$ cat src/rtl/flag_pipe.sv
// flag_pipe: pipelined zero/negative/carry/overflow evaluation with a registered flags register.
// Ports:
//   clk, reset      single clock; synchronous active-high reset
//   in_valid        result/carry_in/ovf_in/set_flags describe an op this cycle
//   result          ALU result (WIDTH bits) reduced by a RADIX-ary OR tree
//   carry_in/ovf_in ALU carry-out and signed overflow of the op
//   set_flags       op updates the architectural flags register
//   stall, flush    hold every stage / kill every in-flight op (flush wins)
//   out_valid       per-op outputs below describe the op leaving the pipe
//   zero, negative, carry, overflow  per-op flags, forced to 0 while out_valid=0
//   flags           architectural register {negative, zero, overflow, carry}
module flag_pipe #(
    parameter int WIDTH = 64,
    parameter int RADIX = 4
) (
    input  logic             clk,
    input  logic             reset,
    input  logic             in_valid,
    input  logic [WIDTH-1:0] result,
    input  logic             carry_in,
    input  logic             ovf_in,
    input  logic             set_flags,
    input  logic             stall,
    input  logic             flush,
    output logic             out_valid,
    output logic             zero,
    output logic             negative,
    output logic             carry,
    output logic             overflow,
    output logic [3:0]       flags
);

    // Number of bits left after k levels of RADIX-wide reduction.
    function automatic int stage_w(int k);
        int w = WIDTH;
        for (int i = 0; i < k; i++) w = (w + RADIX - 1) / RADIX;
        return w;
    endfunction

    function automatic int calc_lat();
        int l = 1;
        while (stage_w(l) > 1) l++;
        return l;
    endfunction

    localparam int LAT = calc_lat();

    logic [LAT-1:0] vld, neg_q, cy_q, ov_q, sf_q;
    logic           fin;
    logic           load;

    // Each stage ORs RADIX-bit groups of the previous stage; the last group
    // is zero-extended so a partial group never picks up stray bits.
    for (genvar s = 0; s < LAT; s++) begin : g_stage
        localparam int IW = stage_w(s);
        localparam int OW = stage_w(s + 1);
        localparam int PW = OW * RADIX;
        logic [IW-1:0] d;
        logic [PW-1:0] pad;
        logic [OW-1:0] ors;
        logic [OW-1:0] q;
        if (s == 0) begin : g_first
            assign d = result;
        end else begin : g_next
            assign d = g_stage[s-1].q;
        end
        assign pad = PW'(d);
        for (genvar j = 0; j < OW; j++) begin : g_or
            assign ors[j] = |pad[j*RADIX +: RADIX];
        end
        always_ff @(posedge clk) begin
            if (reset) q <= '0;
            else if (!stall) q <= ors;
        end
    end

    assign fin       = g_stage[LAT-1].q[0];
    assign out_valid = vld[LAT-1];
    assign zero      = out_valid & ~fin;
    assign negative  = out_valid & neg_q[LAT-1];
    assign carry     = out_valid & cy_q[LAT-1];
    assign overflow  = out_valid & ov_q[LAT-1];
    assign load      = out_valid & sf_q[LAT-1] & ~stall & ~flush;

    always_ff @(posedge clk) begin
        if (reset) begin
            vld   <= '0;
            neg_q <= '0;
            cy_q  <= '0;
            ov_q  <= '0;
            sf_q  <= '0;
            flags <= '0;
        end else begin
            if (!stall) begin
                neg_q <= LAT'({neg_q, result[WIDTH-1]});
                cy_q  <= LAT'({cy_q, carry_in});
                ov_q  <= LAT'({ov_q, ovf_in});
                sf_q  <= LAT'({sf_q, set_flags});
            end
            if (flush) vld <= '0;
            else if (!stall) vld <= LAT'({vld, in_valid});
            if (load) flags <= {negative, zero, overflow, carry};
        end
    end

endmodule

$ cat config.mk
export PLATFORM = ihp-sg13g2
export DESIGN_NAME = flag_pipe
export DESIGN_NICKNAME = d
export VERILOG_FILES = /design/src/rtl/flag_pipe.sv
export SDC_FILE = /design/constraint.sdc
export NUM_CORES = 1
export LEC_CHECK = 0
export ABC_AREA = 1
export BUFFER_PORTS_ARGS = -buffer_cell sg13g2_buf_2
export CAP_MARGIN = 30
export CELL_PAD_IN_SITES_DETAIL_PLACEMENT = 0
export CELL_PAD_IN_SITES_GLOBAL_PLACEMENT = 1
export CORE_MARGIN = 35
export CORE_UTILIZATION = 41
export DETAILED_ROUTE_END_ITERATION = 10
export GPL_TIMING_DRIVEN = 0
export PLACE_DENSITY = 0.88
export SYNTH_ARGS = -nofsm -noshare
export SYNTH_HDL_FRONTEND = slang
export SYNTH_SLANG_ARGS = --single-unit
$ cat constraint.sdc
create_clock -name clk -period 1.2 [get_ports clk]
set_input_delay 0.12 -clock clk [delete_from_list [all_inputs] [get_ports clk]]
set_output_delay 0.12 -clock clk [all_outputs]
set_load 0.01 [all_outputs]
==> impl_results.md, run 1 <==
- Status: complete, no violations
- Global route overflow: 0
- Placeable Area: ~8000 µm²
- Vias per cell: 4.83
- Via Count: about 1,700
- Clock Skew: 1.58 ps
- Die area: ~26,000 µm²
- Hold wc startpoint: result[61]
- R2r worst-path depth: 5
- Final nets: 419
- Cells after Synth: roughly 210
- Hold path depth: 3
- Final HPWL DP: 7390 µm
- Max-fanout violation count: 0
- Commonest cells after routing, fill and taps aside: buf_2, dfrbpq_1, tiehi, a21oi_1, o21ai_1
- Crit path largest cell delay: 260 ps
- Input/output buffers: 80
- Die width: 162 µm
- Hold slack: between 80 and 90 ps
- Slew headroom: between 90% and 100%
- WP data required: 1080 ps
- Root Driver: buf_4
- Final core utilization: 58.8%
- Hold endpoint: g_stage[0].q[15]$_SDFFE_PP0N_
- Max_cap viols: 0
- First-pass GRT wire length: 12,800 µm
- Number of global-route vias before repair: 1,843
- Top layer in use: Metal4
- Yosys cell types: 20
- Ys Warns: 1
- Cts bufs inserted: 9
- Mean Syn Cell Area: 16.8 µm²
- Post-Layout Cell Count: 345
- Diodes inserted: 0
- Share of cells above drive strength 1: 31.3%
- DRC: 0
- Metal2 WL: between 4000 and 5000 µm
- Placement row count: 23
- Worst-path fanout max: 7
- Clock-pin slew on the worst setup and hold paths: 40 ps
- First drt pass iteration count: 4
- GRT Overall Usage: 4.49%
- # Post-CTS Setup Buffers: 0
- Seq/Total Area, Yosys: 56.5%
- Final hold vios: 0
- Post-Syn Area: approximately 3500 µm²
- Antenna-violating nets left: 0
- Layout Cell Area excl Fill: 4690 µm²
- Final setup fails: 0
- Worst r2r src: vld[2]$_SDFFE_PP0N_
- Max Clock Freq: 1.20 GHz
- Tmin final: 836 ps
- Crit. End Element: output pin
- First DRT Iteration DRCs: 67
- Tightest Hold Check Type: in -> reg
- PwrDens: between 500 and 600 nW/µm²
- WL/cell: between 20 and 30 µm
- Largest net degree at the start of global routing: 9
- Most common cell after layout, fill and taps aside: buf_2
- Metal3 wire len: 3850 µm
- Kind of critical path: reg -> out
- Metal4 routed WL: 5 µm
- Hold_buf cts: 0
- Worst skew pair latency: 220 ps
- Placed Area: 4560 µm²
- Buffers and inverters on the worst path: 1
- Peak VDD IR: 0.00323 V
- Worst path slowest cell: dfrbpq_1
- P_leak: 230 nW
- Initial antenna violation count: 0
- Routed WL: 8640 µm
- Worst-path cell chain: nor2b_1 -> buf_2
- Flop2flop setup slack: ~440 ps
- Placed Instances: about 340
- Area delta synth->final: 35.1%
- H-tree depth: 3
- Fin crit share: roughly 70%
- Post-cts resize count: 0
- CP delay by family, top: flip-flops
- RSZ-0062 raised after global routing: false
- Gp weighted congestion: 0.538
- Final Max Tran Viols: 0
- Worst Path Arrival: 720 ps
- Setup_tns: 0 ps
- CTS tree: done
- Die H: 162 µm
- Clk buf depth: 2
- Yosys reg bits: 40
- Clock Sinks: 40
- RR Endpoint: flags[1]$_SDFFE_PP0P_
- Initial core utilization: 43.5%
- Tap cells: 0
- Slew @ Worst Pin: approximately 200 ps
- Crit start category: flip-flop
- Io pins: 81
-- worst register-to-register path: stages, from the launching register on --
cell and delay, ps:
dfrbpq_1 260, nand2_1 90, inv_2 60, nand2_2 80
nand2b_1 60, nor2b_2 100
-- layout make-up --
class                   count  area [µm²]
plain buffers              10         183
clock buffers               9         131
fillers                   449        3280
inverters                  16        96.2
multi-input cells         139        1220
flip-flops and latches     40        1960
tie cells                  40         290
repair buffers             91         806
-- synth_stat cells --
cell type,n,area (µm²)
dfrbpq_1,40,1960
a21oi_1,35,318
o21ai_1,35,318
nor2_1,22,160
nor3_1,21,191
inv_1,13,70.8
nand2_1,9,65.3
buf_8,6,142
nand2b_1,5,45.4
nand3_1,4,36.3
nor2b_2,4,50.8
buf_2,3,27.2
inv_2,2,14.5
buf_4,1,14.5
inv_4,1,10.9
nand2_2,1,10.9
nor2_2,1,10.9
nor2b_1,1,9.07
or2_1,1,9.07
tiehi,1,7.26
-- logic make-up (layout without fill, tap and decap cells) --
family / Yosys count / in the layout / synth area share [%]
buf+inv: 26 / 126 / 8.05
other cells: 1 / 40 / 0.209
compound gates: 70 / 70 / 18.3
simple gates: 69 / 69 / 16.9
flops: 40 / 40 / 56.5
-- how the worst max path moves through the flow --
| stage | start | endpoint | slack [ps] | depth (start not counted) |
|---|---|---|---|---|
| finish | vld[2]$_SDFFE_PP0N_ | zero | 360 | 2 |
| floorplan | vld[2]$_SDFFE_PP0N_ | flags[0]$_SDFFE_PP0P_ | 530 | 5 |
| global route | vld[2]$_SDFFE_PP0N_ | zero | 300 | 2 |
| CTS | vld[2]$_SDFFE_PP0N_ | zero | 340 | 2 |
| detailed placement | stall | neg_q[2]$_SDFFE_PP0N_ | 150 | 7 |
| global placement | vld[2]$_SDFFE_PP0N_ | flags[1]$_SDFFE_PP0P_ | 470 | 5 |
-- metrics by stage --
step	setup WS [ps]	power (W)
after detailed placement	152	0.00217
after floorplan	530	0.00205
final	364	0.00271
after global placement	474	0.00216
after CTS	344	0.00274
after global routing	302	0.00282
-- power by group --
group | internal, W | total [W] | switching [W]
Clock | 0.000274 | 0.000557 | 0.000283
Sequential | 0.00189 | 0.00191 | 0.0000261
Combinational | 0.000125 | 0.000244 | 0.000119
-- state kept, by name (all words and copies together) (netlist names) --
register	count
g_stage.q	20
fin	1
neg_q	3
flags	4
ov_q	3
sf_q	3
vld	3
cy_q	3
-- metal layers --
| layer | vias to the layer above | GRT usage, % |
|---|---|---|
| Metal1 | 970 | - |
| Metal2 | 691 | 10.8 |
| Metal3 | 4 | 7.49 |
| Metal4 | 0 | 0 |
| Metal5 | - | 0 |
Power figures use the tool's default switching activity.
==> run 2: changes to the inputs <==
==> config.mk (replaced) <==
export PLATFORM = ihp-sg13g2
export DESIGN_NAME = flag_pipe
export DESIGN_NICKNAME = d
export VERILOG_FILES = /design/src/rtl/flag_pipe.sv
export SDC_FILE = /design/constraint.sdc
export NUM_CORES = 1
export LEC_CHECK = 0
export ABC_AREA = 0
export BUFFER_PORTS_ARGS = -buffer_cell sg13g2_buf_2
export CAP_MARGIN = 30
export CELL_PAD_IN_SITES_DETAIL_PLACEMENT = 0
export CELL_PAD_IN_SITES_GLOBAL_PLACEMENT = 1
export CORE_MARGIN = 35
export CORE_UTILIZATION = 38
export DETAILED_ROUTE_END_ITERATION = 10
export GPL_TIMING_DRIVEN = 0
export PLACE_DENSITY = 0.83
export SYNTH_ARGS = -nofsm -noshare
export SYNTH_HDL_FRONTEND = slang
export SYNTH_SLANG_ARGS = --single-unit
==> constraint.sdc (replaced) <==
create_clock -name clk -period 0.84 [get_ports clk]
set_input_delay 0.084 -clock clk [delete_from_list [all_inputs] [get_ports clk]]
set_output_delay 0.084 -clock clk [all_outputs]
set_load 0.01 [all_outputs]
==> impl_results.md, run 2 <==
- Io pins: 81 (unchanged)
- Post-Layout Cell Count: 341 (was 345)
- WP data required: 950 ps (was 1080 ps)
- Post-synth top cells: dfrbpq_1, inv_1, a221oi_1, nor4_1, a21oi_1 (was dfrbpq_1, a21oi_1, o21ai_1, nor2_1, nor3_1)
- Vias per cell: 4.98 (was 4.83)
- Antenna-violating nets left: 0 (unchanged)
- Final HPWL DP: 7630 µm (was 7390 µm)
- Largest regs: g_stage.q x20, flags x4 (unchanged)
- Initial core utilization: 40.0% (was 43.5%)
- Diodes inserted: 0 (unchanged)
- Fin crit share: between 90% and 100%
- CTS tree: done (unchanged)
- Buffers and inverters on the worst path: 2 (was 1)
- Crit start category: flip-flop (unchanged)
- Number of global-route vias before repair: 1,842 (was 1,843)
- Final setup fails: 0 (unchanged)
- Path length in cells of the critical path: 4 (was 2)
- Final nets: 415 (was 419)
- Tightest Hold Check Type: in -> reg (unchanged)
- Root Driver: buf_4 (unchanged)
- Gp weighted congestion: 0.529 (was 0.538)
- Top layer in use: Metal4 (unchanged)
- Area of the multi-input gates: 1120 µm² (was 1220 µm²)
- Clock Skew: 4.26 ps (was 1.58 ps)
- Kind of critical path: reg -> reg (was reg -> out)
- Placed Instances: 326 (was 336)
- Worst-path fanout max: 4 (was 7)
- Cells after Synth: 197 (was 206)
- Final hold vios: 0 (unchanged)
- Routed WL: 9060 µm (was 8640 µm)
- Simple-gate area share of the yosys netlist: 17.7% (was 16.9%)
- Clk buf depth: 2 (unchanged)
- Final Max Tran Viols: 0 (unchanged)
- First DRT Iteration DRCs: 79 (was 67)
- Die H: 165 µm (was 162 µm)
- Placement row count: 24 (was 23)
- Yosys reg bits: 40 (unchanged)
- Tap cells: 0 (unchanged)
- Mean Syn Cell Area: 17.4 µm² (was 16.8 µm²)
- Share of cells above drive strength 1: 29.9% (was 31.3%)
- Seq/Total Area, Yosys: 57.2% (was 56.5%)
- PwrDens: 810 nW/µm² (was 579 nW/µm²)
- Post-synthesis mux area share: 2.12% (was 0%)
- CP delay by family, top: flip-flops (unchanged)
- Die width: 165 µm (was 162 µm)
- Synth top area cells: dfrbpq_1, a221oi_1, nor4_1 (was dfrbpq_1, a21oi_1, o21ai_1)
- Top FF cell, synth: dfrbpq_1 (unchanged)
- Initial antenna violation count: 0 (unchanged)
- GRT Overall Usage: 4.63% (was 4.49%)
- Input/output buffers: 78 (was 80)
- Max Clock Freq: around 1.3 GHz
- Ys Warns: 1 (unchanged)
- Area leader, netlist: dfrbpq_1 (unchanged)
- DRC: 0 (unchanged)
- Worst path slowest cell: dfrbpq_2 (was dfrbpq_1)
- Compound-Gate Fraction of Synth Area: 12.9% (was 18.3%)
- Global route overflow: 0 (unchanged)
- Largest net degree at the start of global routing: 9 (unchanged)
- Slew headroom: 92.3% (was 92.2%)
- Worst skew pair latency: 220 ps (about the same)
- Hold path depth: 3 (unchanged)
- First-pass GRT wire length: 13,200 µm (was 12,800 µm)
- Max FFs per register: 20 (unchanged)
- Peak VDD IR: 0.00460 V (was 0.00323 V)
- Crit path largest cell delay: 190 ps (was 260 ps)
- Register Area: 1960 µm² (about the same)
- H-tree depth: 3 (unchanged)
- Metal3 wire len: 3680 µm (was 3850 µm)
- R2r worst-path depth: 4 (was 5)
- Cts bufs inserted: 9 (unchanged)
- Die area: 27,200 µm² (was 26,200 µm²)
- Setup_tns: 0 ps (unchanged)
- Metal4 routed WL: 107 µm (was 5 µm)
- Placeable Area: 8580 µm² (was 7970 µm²)
- Slew @ Worst Pin: 192 ps (was 196 ps)
- Via Count: 1,698 (was 1,665)
- Main combinational cell family by area after synthesis: simple AND/OR/NAND/NOR gates (was compound AO/OA/AOI/OAI gates)
- Yosys cell types: 18 (was 20)
- Status: complete, no violations (unchanged)
- Worst-path cell chain: inv_1 -> nor4_2 -> buf_2 -> mux2_1 (was nor2b_1 -> buf_2)
- Clock Sinks: 40 (unchanged)
- Count leader, synth: dfrbpq_1 (unchanged)
- Commonest cells after routing, fill and taps aside: buf_2, tiehi, inv_1, dfrbpq_1 (was buf_2, dfrbpq_1, tiehi, a21oi_1, o21ai_1)
- Yosys top cell area share: 57.2% (was 56.5%)
- Metal2 WL: 5270 µm (was 4790 µm)
- WL/cell: 26.6 µm (was 25.1 µm)
- Xor and xnor area share after synthesis: 0% (unchanged)
- Fillers: 527 (was 449)
- Tmin final: 759 ps
- Crit. End Element: flip-flop (was output pin)
- Most common cell after layout, fill and taps aside: buf_2 (unchanged)
- Post-Syn Area: 3430 µm² (was 3470 µm²)
- First drt pass iteration count: 4 (unchanged)
- Register bank with the most flops: g_stage.q (unchanged)
- RSZ-0062 raised after global routing: false (unchanged)
- Clock-pin slew on the worst setup and hold paths: 40 ps (about the same)
- Max_cap viols: 0 (unchanged)
- Worst Path Arrival: 870 ps (was 720 ps)
- Area delta synth->final: 37.5% (was 35.1%)
- Max-fanout violation count: 0 (unchanged)
- P_leak: 257 nW (was 230 nW)
run 2: cell types whose count changed after synthesis, moves of 18 or more:
cell,previous run,this run
a21oi_1,35,15
a221oi_1,0,21
inv_1,13,39
nor2_1,22,2
nor3_1,21,3
nor4_1,0,21
o21ai_1,35,0
run 2: cell type report:
cell class / instances / area share, %
tie cells: 40 / 6.16
inverters: 39 / 4.50
repair buffers: 96 / 18.5
plain buffers: 13 / 2.73
flip-flops and latches: 40 / 41.6
clock buffers: 9 / 2.77
multi-input cells: 104 / 23.7
run 2: power breakdown:
part | internal (W) | switching, W | total (W)
clock network | 0.000393 | 0.000418 | 0.000811
registers | 0.00267 | 0.0000269 | 0.00270
logic | 0.000166 | 0.000147 | 0.000313
run 2: worst reg2reg max path, delay by kind of cell, from the launching register on:
| kind | cells | stage delay [ps] |
|---|---|---|
| buffers and inverters | 2 | 170 |
| and+or+nand+nor | 1 | 120 |
| DFF | 1 | 190 |
| muxes | 1 | 170 |
run 2: through the flow:
step	hold WS (ps)	instance area [µm²]	total power, W	setup WS (ps)	util, %
2_1_floorplan	143	3710	0.00286	44.2	-
3_3_place_gp	252	4420	0.00301	-18.1	51.5
3_5_place_dp	252	4510	0.00303	-432	52.5
4_1_cts	12.5	4650	0.00385	7.24	54.2
5_1_grt	4.38	4710	0.00397	9.76	54.9
6_report	29.4	4710	0.00382	80.8	54.9
run 2: layer usage:
| metal | global-route usage (%) | vias up |
|---|---|---|
| Metal5 | 0 | - |
| Metal4 | 0 | 0 |
| Metal3 | 6.75 | 16 |
| Metal2 | 12.4 | 721 |
| Metal1 | - | 961 |
run 2: final timing paths:
kind | to | startpoint | slack (ps)
max | flags[0]$_SDFFE_PP0P_ | vld[2]$_SDFFE_PP0N_ | 80
min | g_stage[0].q[0]$_SDFFE_PP0N_ | result[1] | 30
max reg2reg | flags[0]$_SDFFE_PP0P_ | vld[2]$_SDFFE_PP0N_ | 80
min reg2reg | sf_q[2]$_SDFFE_PP0N_ | sf_q[2]$_SDFFE_PP0N_ | 300
run 2: logic make-up after synthesis:
group / Yosys count
other: 1
and+or+nand+nor: 64
AOI/OAI and AO/OA: 36
muxes: 4
buffers and inverters: 52
DFF: 40
run 2: repair_timing:
action                                  in CTS  in global routing
resized for setup                            3                  2
endpoints found under the setup margin      12                  6
pin swaps                                    1                  1
setup buffers                                1                  3
hold buffers                                 0                  2
hold endpoints to repair                     0                  2
